## config.mk

```make
export PLATFORM = ihp-sg13g2
export DESIGN_NAME = led_fade_driver
export DESIGN_NICKNAME = d
export VERILOG_FILES = /design/src/rtl/led_fade_driver_pkg.sv /design/src/rtl/led_fade_channel.sv /design/src/rtl/led_fade_driver.sv
export SDC_FILE = /design/constraint.sdc
export NUM_CORES = 1
export LEC_CHECK = 0
export ABC_AREA = 1
export BUFFER_PORTS_ARGS = -buffer_cell sg13g2_buf_2
export CORE_MARGIN = 20
export CORE_UTILIZATION = 50
export DETAILED_ROUTE_END_ITERATION = 10
export GPL_ROUTABILITY_DRIVEN = 0
export PLACE_DENSITY = 0.69
export RECOVER_POWER = 50
export SYNTH_ARGS = -nofsm -noshare
export SYNTH_HDL_FRONTEND = slang
export SYNTH_SLANG_ARGS = --single-unit
export TNS_END_PERCENT = 1
```

## constraint.sdc

```tcl
create_clock -name clk -period 2.45 [get_ports clk]
set_clock_uncertainty 0.05 [all_clocks]
set_input_delay 0.3675 -clock clk [delete_from_list [all_inputs] [get_ports clk]]
set_output_delay 0.3675 -clock clk [all_outputs]
set_load 0.05 [all_outputs]
```

## src/rtl/led_fade_driver_pkg.sv

```systemverilog
// Shared constants and helpers for the LED fade driver and its per-channel slices.
package led_fade_driver_pkg;

    typedef enum logic [1:0] {
        RAMP_HOLD,
        RAMP_UP,
        RAMP_DOWN
    } ramp_dir_e;

    function automatic int dmax_of(input int pwm_bits);
        return (1 << pwm_bits) - 1;
    endfunction

    // Counter width for a modulus, never narrower than one bit.
    function automatic int clog2_min1(input int value);
        int w;
        w = 0;
        while ((1 << w) < value) begin
            w = w + 1;
        end
        return (w < 1) ? 1 : w;
    endfunction

    function automatic logic pin_level(input logic on, input logic active_low);
        return on ^ active_low;
    endfunction

endpackage

```

## src/rtl/led_fade_channel.sv

```systemverilog
// One LED slice: ramped duty, period-aligned shadow duty and the PWM comparator.
module led_fade_channel
    import led_fade_driver_pkg::*;
#(
    parameter int PWM_BITS = 8
) (
    input  logic                clk,
    input  logic                reset_n,
    input  logic                enable,
    input  logic                tick,
    input  logic                period_end,
    input  logic                req,
    input  logic [PWM_BITS-1:0] pwm_cnt,
    output logic                on,
    output logic                ramping
);

    localparam logic [PWM_BITS-1:0] DMAX_V = PWM_BITS'(dmax_of(PWM_BITS));

    logic [PWM_BITS-1:0] duty;
    logic [PWM_BITS-1:0] duty_act;
    ramp_dir_e           dir;

    always_comb begin
        dir = RAMP_HOLD;
        if (req && (duty != DMAX_V)) begin
            dir = RAMP_UP;
        end else if (!req && (duty != '0)) begin
            dir = RAMP_DOWN;
        end
    end

    assign ramping = (dir != RAMP_HOLD);

    // Shadow load uses the pre-tick duty, so a step landing on a period end shows up one period later.
    always_ff @(posedge clk or negedge reset_n) begin
        if (!reset_n) begin
            duty     <= '0;
            duty_act <= '0;
            on       <= 1'b0;
        end else if (!enable) begin
            duty     <= '0;
            duty_act <= '0;
            on       <= 1'b0;
        end else begin
            if (period_end) begin
                duty_act <= duty;
            end
            if (tick) begin
                case (dir)
                    RAMP_UP:   duty <= duty + PWM_BITS'(1);
                    RAMP_DOWN: duty <= duty - PWM_BITS'(1);
                    default:   duty <= duty;
                endcase
            end
            on <= (duty_act > pwm_cnt);
        end
    end

endmodule

```

## src/rtl/led_fade_driver.sv

```systemverilog
// PIO-driven LED fader: shared prescaler and PWM counter feeding one ramp/PWM slice per LED.
module led_fade_driver
    import led_fade_driver_pkg::*;
#(
    parameter int NUM_LEDS   = 3,
    parameter int PWM_BITS   = 8,
    parameter int PRESCALE   = 196078,
    parameter int ACTIVE_LOW = 1
) (
    input  logic                clk,
    input  logic                reset_n,
    input  logic [NUM_LEDS-1:0] led_req,
    input  logic                enable,
    output logic [NUM_LEDS-1:0] led_out,
    output logic                busy
);

    localparam int                  DMAX     = dmax_of(PWM_BITS);
    localparam int                  PRE_W    = clog2_min1(PRESCALE);
    localparam logic [PRE_W-1:0]    PRE_LAST = PRE_W'(PRESCALE - 1);
    localparam logic [PWM_BITS-1:0] PWM_LAST = PWM_BITS'(DMAX - 1);

    logic [PRE_W-1:0]    pre_cnt;
    logic [PWM_BITS-1:0] pwm_cnt;
    logic [NUM_LEDS-1:0] req_q;
    logic [NUM_LEDS-1:0] on;
    logic [NUM_LEDS-1:0] ramping;
    logic                tick;
    logic                period_end;

    assign tick       = enable && (pre_cnt == PRE_LAST);
    assign period_end = enable && (pwm_cnt == PWM_LAST);

    always_ff @(posedge clk or negedge reset_n) begin
        if (!reset_n) begin
            pre_cnt <= '0;
            pwm_cnt <= '0;
        end else if (!enable) begin
            pre_cnt <= '0;
            pwm_cnt <= '0;
        end else begin
            pre_cnt <= tick ? '0 : pre_cnt + PRE_W'(1);
            pwm_cnt <= period_end ? '0 : pwm_cnt + PWM_BITS'(1);
        end
    end

    // The request register keeps sampling while disabled so ramps resume from the live request.
    always_ff @(posedge clk or negedge reset_n) begin
        if (!reset_n) begin
            req_q <= '0;
            busy  <= 1'b0;
        end else begin
            req_q <= led_req;
            busy  <= enable && (|ramping);
        end
    end

    for (genvar i = 0; i < NUM_LEDS; i++) begin : g_chan
        led_fade_channel #(
            .PWM_BITS(PWM_BITS)
        ) u_chan (
            .clk       (clk),
            .reset_n   (reset_n),
            .enable    (enable),
            .tick      (tick),
            .period_end(period_end),
            .req       (req_q[i]),
            .pwm_cnt   (pwm_cnt),
            .on        (on[i]),
            .ramping   (ramping[i])
        );

        assign led_out[i] = pin_level(on[i], ACTIVE_LOW != 0);
    end

endmodule
```

==> flow_summary.json <==
{
  "status": "finished, violations left",
  "violations": "fanout limit",
  "rrSetupSlack_ps": 650,
  "setup_viol": 0,
  "yosysSeqAreaShare_pct": 47.2,
  "fillCellCount": 927,
  "clockRootBuffer": "buf_4",
  "r2r_cells": 13,
  "dr.first_iter.drc_count": 254,
  "drive_gt1_share_pct": 8.50,
  "fmax_mhz": 557,
  "first_pass_iters": 4,
  "hold_buffers": 0,
  "r2r_start": "g_chan[1].u_chan.duty[5]",
  "fin_setup_tns_ps": 0,
  "num_vias": 4021,
  "crit_fanout": 8,
  "dieArea_um2": 28800,
  "core-area_um2": 16100,
  "worstPathArrival_ps": 1960,
  "port_buffers": 9,
  "tightest_slew_ps": 349,
  "die_w_um": 170,
  "crit_buf_inv": 2,
  "tap_cells": 0,
  "cts_setup_buffers": 0,
  "ant_nets": 0,
  "area_growth_pct": 6.78,
  "cp-start-kind": "flip-flop",
  "track_usage_pct": 6.73,
  "stdcell_count": 659,
  "ys_ff_latch": 81,
  "start_util_pct": 52.2,
  "rsz0062_at_grt": "false",
  "slowest_stage": "dfrbpq_1",
  "placedCellCount": 627,
  "ios": 10,
  "post_drt_wl_per_cell_um": 20.8,
  "clock_latency_ps": 340,
  "synthCells": 608,
  "path_delay_family": "simple AND/OR/NAND/NOR gates",
  "hold_class": "in2reg",
  "vdd_ir_drop_max_mv": 5.42,
  "netlist_area_um2": 8400,
  "slew_viol_final": 0,
  "grt_max_degree": 17,
  "critPathMaxStageDelay_ps": 220,
  "post_cts_resized": 0,
  "drv_fanout": 1,
  "overflow": 0,
  "cts_htree_levels": 4,
  "synthDistinctLibCells": 30,
  "r2r-end": "g_chan[1].u_chan.duty[4]",
  "mostFrequentLayoutCells": "106 x inv_1, 81 x dfrbpq_1, 74 x o21ai_1",
  "cts_max_path_buffers": 2,
  "grt_pass1_vias": 3944,
  "nets": 652,
  "antenna_found_initial": 0,
  "diodes": 0,
  "cp_cell_sequence": "inv_1, nand4_1, nand2_2, nand2_1, buf_1, xnor2_1, nor2_2, a21oi_2, o21ai_1, a21oi_1, nand2b_1, nand2_1, o21ai_1",
  "yosys_warnings": 1,
  "wirelength_um": 13700,
  "rows": 33,
  "drv_cap": 0,
  "place_ws_ps": 707,
  "viasPerCell": 6.10,
  "leakagePower_nw": 478,
  "hold_start": "led_req[0]",
  "power_density_nw_per_um2": 308,
  "cts_tree": "done",
  "final_util_pct": 55.7,
  "worstPathRequired_ps": 2610,
  "final_common_cell": "inv_1",
  "syn_area_per_cell_um2": 13.8,
  "die_y_um": 170,
  "hpwl_um": 10400,
  "numCtsBuffers": 17,
  "worstSetupPathType": "reg2reg",
  "fin_ws_ps": 654,
  "drc": 0,
  "grt_pass1_wl_um": 22600,
  "fin_crit_ps": 1800,
  "synth_nets": 614,
  "end_kind": "flip-flop",
  "cts.reportedPaths.clkPinSlew_ps": 40,
  "hold_end": "req_q[0]",
  "period_share_pct": 73.3,
  "finalHoldViolCount": 0,
  "slew_headroom_pct": 86.1,
  "hold-path-cell-count": 1,
  "clock_sinks": 81
}
worst max-delay path by stage:
stage	slack (ps)	to	start	cells after the start
6_report	650	g_chan[1].u_chan.duty[4]	g_chan[1].u_chan.duty[5]	13
5_1_grt	470	g_chan[1].u_chan.duty[4]	g_chan[1].u_chan.duty[5]	13
4_1_cts	690	g_chan[1].u_chan.duty[4]	g_chan[1].u_chan.duty[5]	13
3_5_place_dp	710	g_chan[1].u_chan.duty[4]	g_chan[1].u_chan.duty[5]	13
3_3_place_gp	760	g_chan[1].u_chan.duty[4]	g_chan[1].u_chan.duty[5]	13
2_1_floorplan	1040	pre_cnt[15]	pre_cnt[0]	16
sequential cells by signal, indices dropped and copies added (netlist names):
register                cells
pwm_cnt                     8
pre_cnt                    18
busy                        1
g_chan.u_chan.duty         24
req_q                       3
g_chan.u_chan.duty_act     24
g_chan.u_chan.on            3
cells in the mapped netlist:
cell	number	share of area (%)
nor4_2	1	0.26
buf_8	2	0.56
nor2_1	73	6.3
buf_4	3	0.52
xnor2_1	9	1.6
a221oi_1	1	0.17
nand2b_1	9	0.97
and4_1	1	0.17
nand2_1	69	6.0
o21ai_1	74	8.0
nand3b_1	11	1.7
buf_1	14	1.2
xor2_1	3	0.52
nand4_1	8	1.0
nor2_2	7	0.91
nor4_1	7	0.91
inv_4	1	0.13
nor2b_2	5	0.76
nand3_1	48	5.2
inv_2	8	0.69
a21oi_1	31	3.3
a22oi_1	7	0.90
nor2b_1	6	0.65
nand2_2	8	1.0
a21o_1	2	0.30
inv_1	91	5.9
nor3_1	26	2.8
dfrbpq_1	81	47
a21oi_2	1	0.17
nor3_2	1	0.19
stage by stage:
step	power, W	instance area (um2)	hold slack, ps
floorplan	0.00187	8400	213
global placement	0.00191	8510	229
detailed placement	0.00191	8510	240
CTS	0.00278	8980	44.1
global route	0.00284	8970	31.8
finish	0.00276	8970	64.6
cell type report:
cell class / instances / area [um2] / share of cell area (%)
clock inverter: 15 / 81.6 / 0.910
inverter: 100 / 564 / 6.29
timing repair buffer: 38 / 288 / 3.22
multi-input combinational: 408 / 3680 / 41.0
clock buffer: 17 / 392 / 4.37
sequential: 81 / 3970 / 44.2
report_power, final:
part	switching (W)	internal (W)	total (W)
clock	0.000361	0.000511	0.000872
sequential	0.00000792	0.00180	0.00181
combinational	0.0000607	0.0000228	0.0000836
total	0.000429	0.00233	0.00276
layer usage:
metal | global-route usage (%) | wire, um | vias up
Metal3 | 10.5 | 5890 | 100
Metal4 | 0 | 381 | 4
Metal5 | 0 | 48 | -
Metal1 | - | - | 2146
Metal2 | 17.3 | 7400 | 1771
cells by family (layout without fill, tap and decap cells):
kind of cell | Yosys count | in the layout | synth area share (%)
and+or+nand+nor | 280 | 280 | 28.8
buffers and inverters | 119 | 170 | 9.00
AOI/OAI and AO/OA | 116 | 116 | 12.9
DFF | 81 | 81 | 47.2
xor gates and xnor gates | 12 | 12 | 2.07
(Power assumes the default switching activity.)
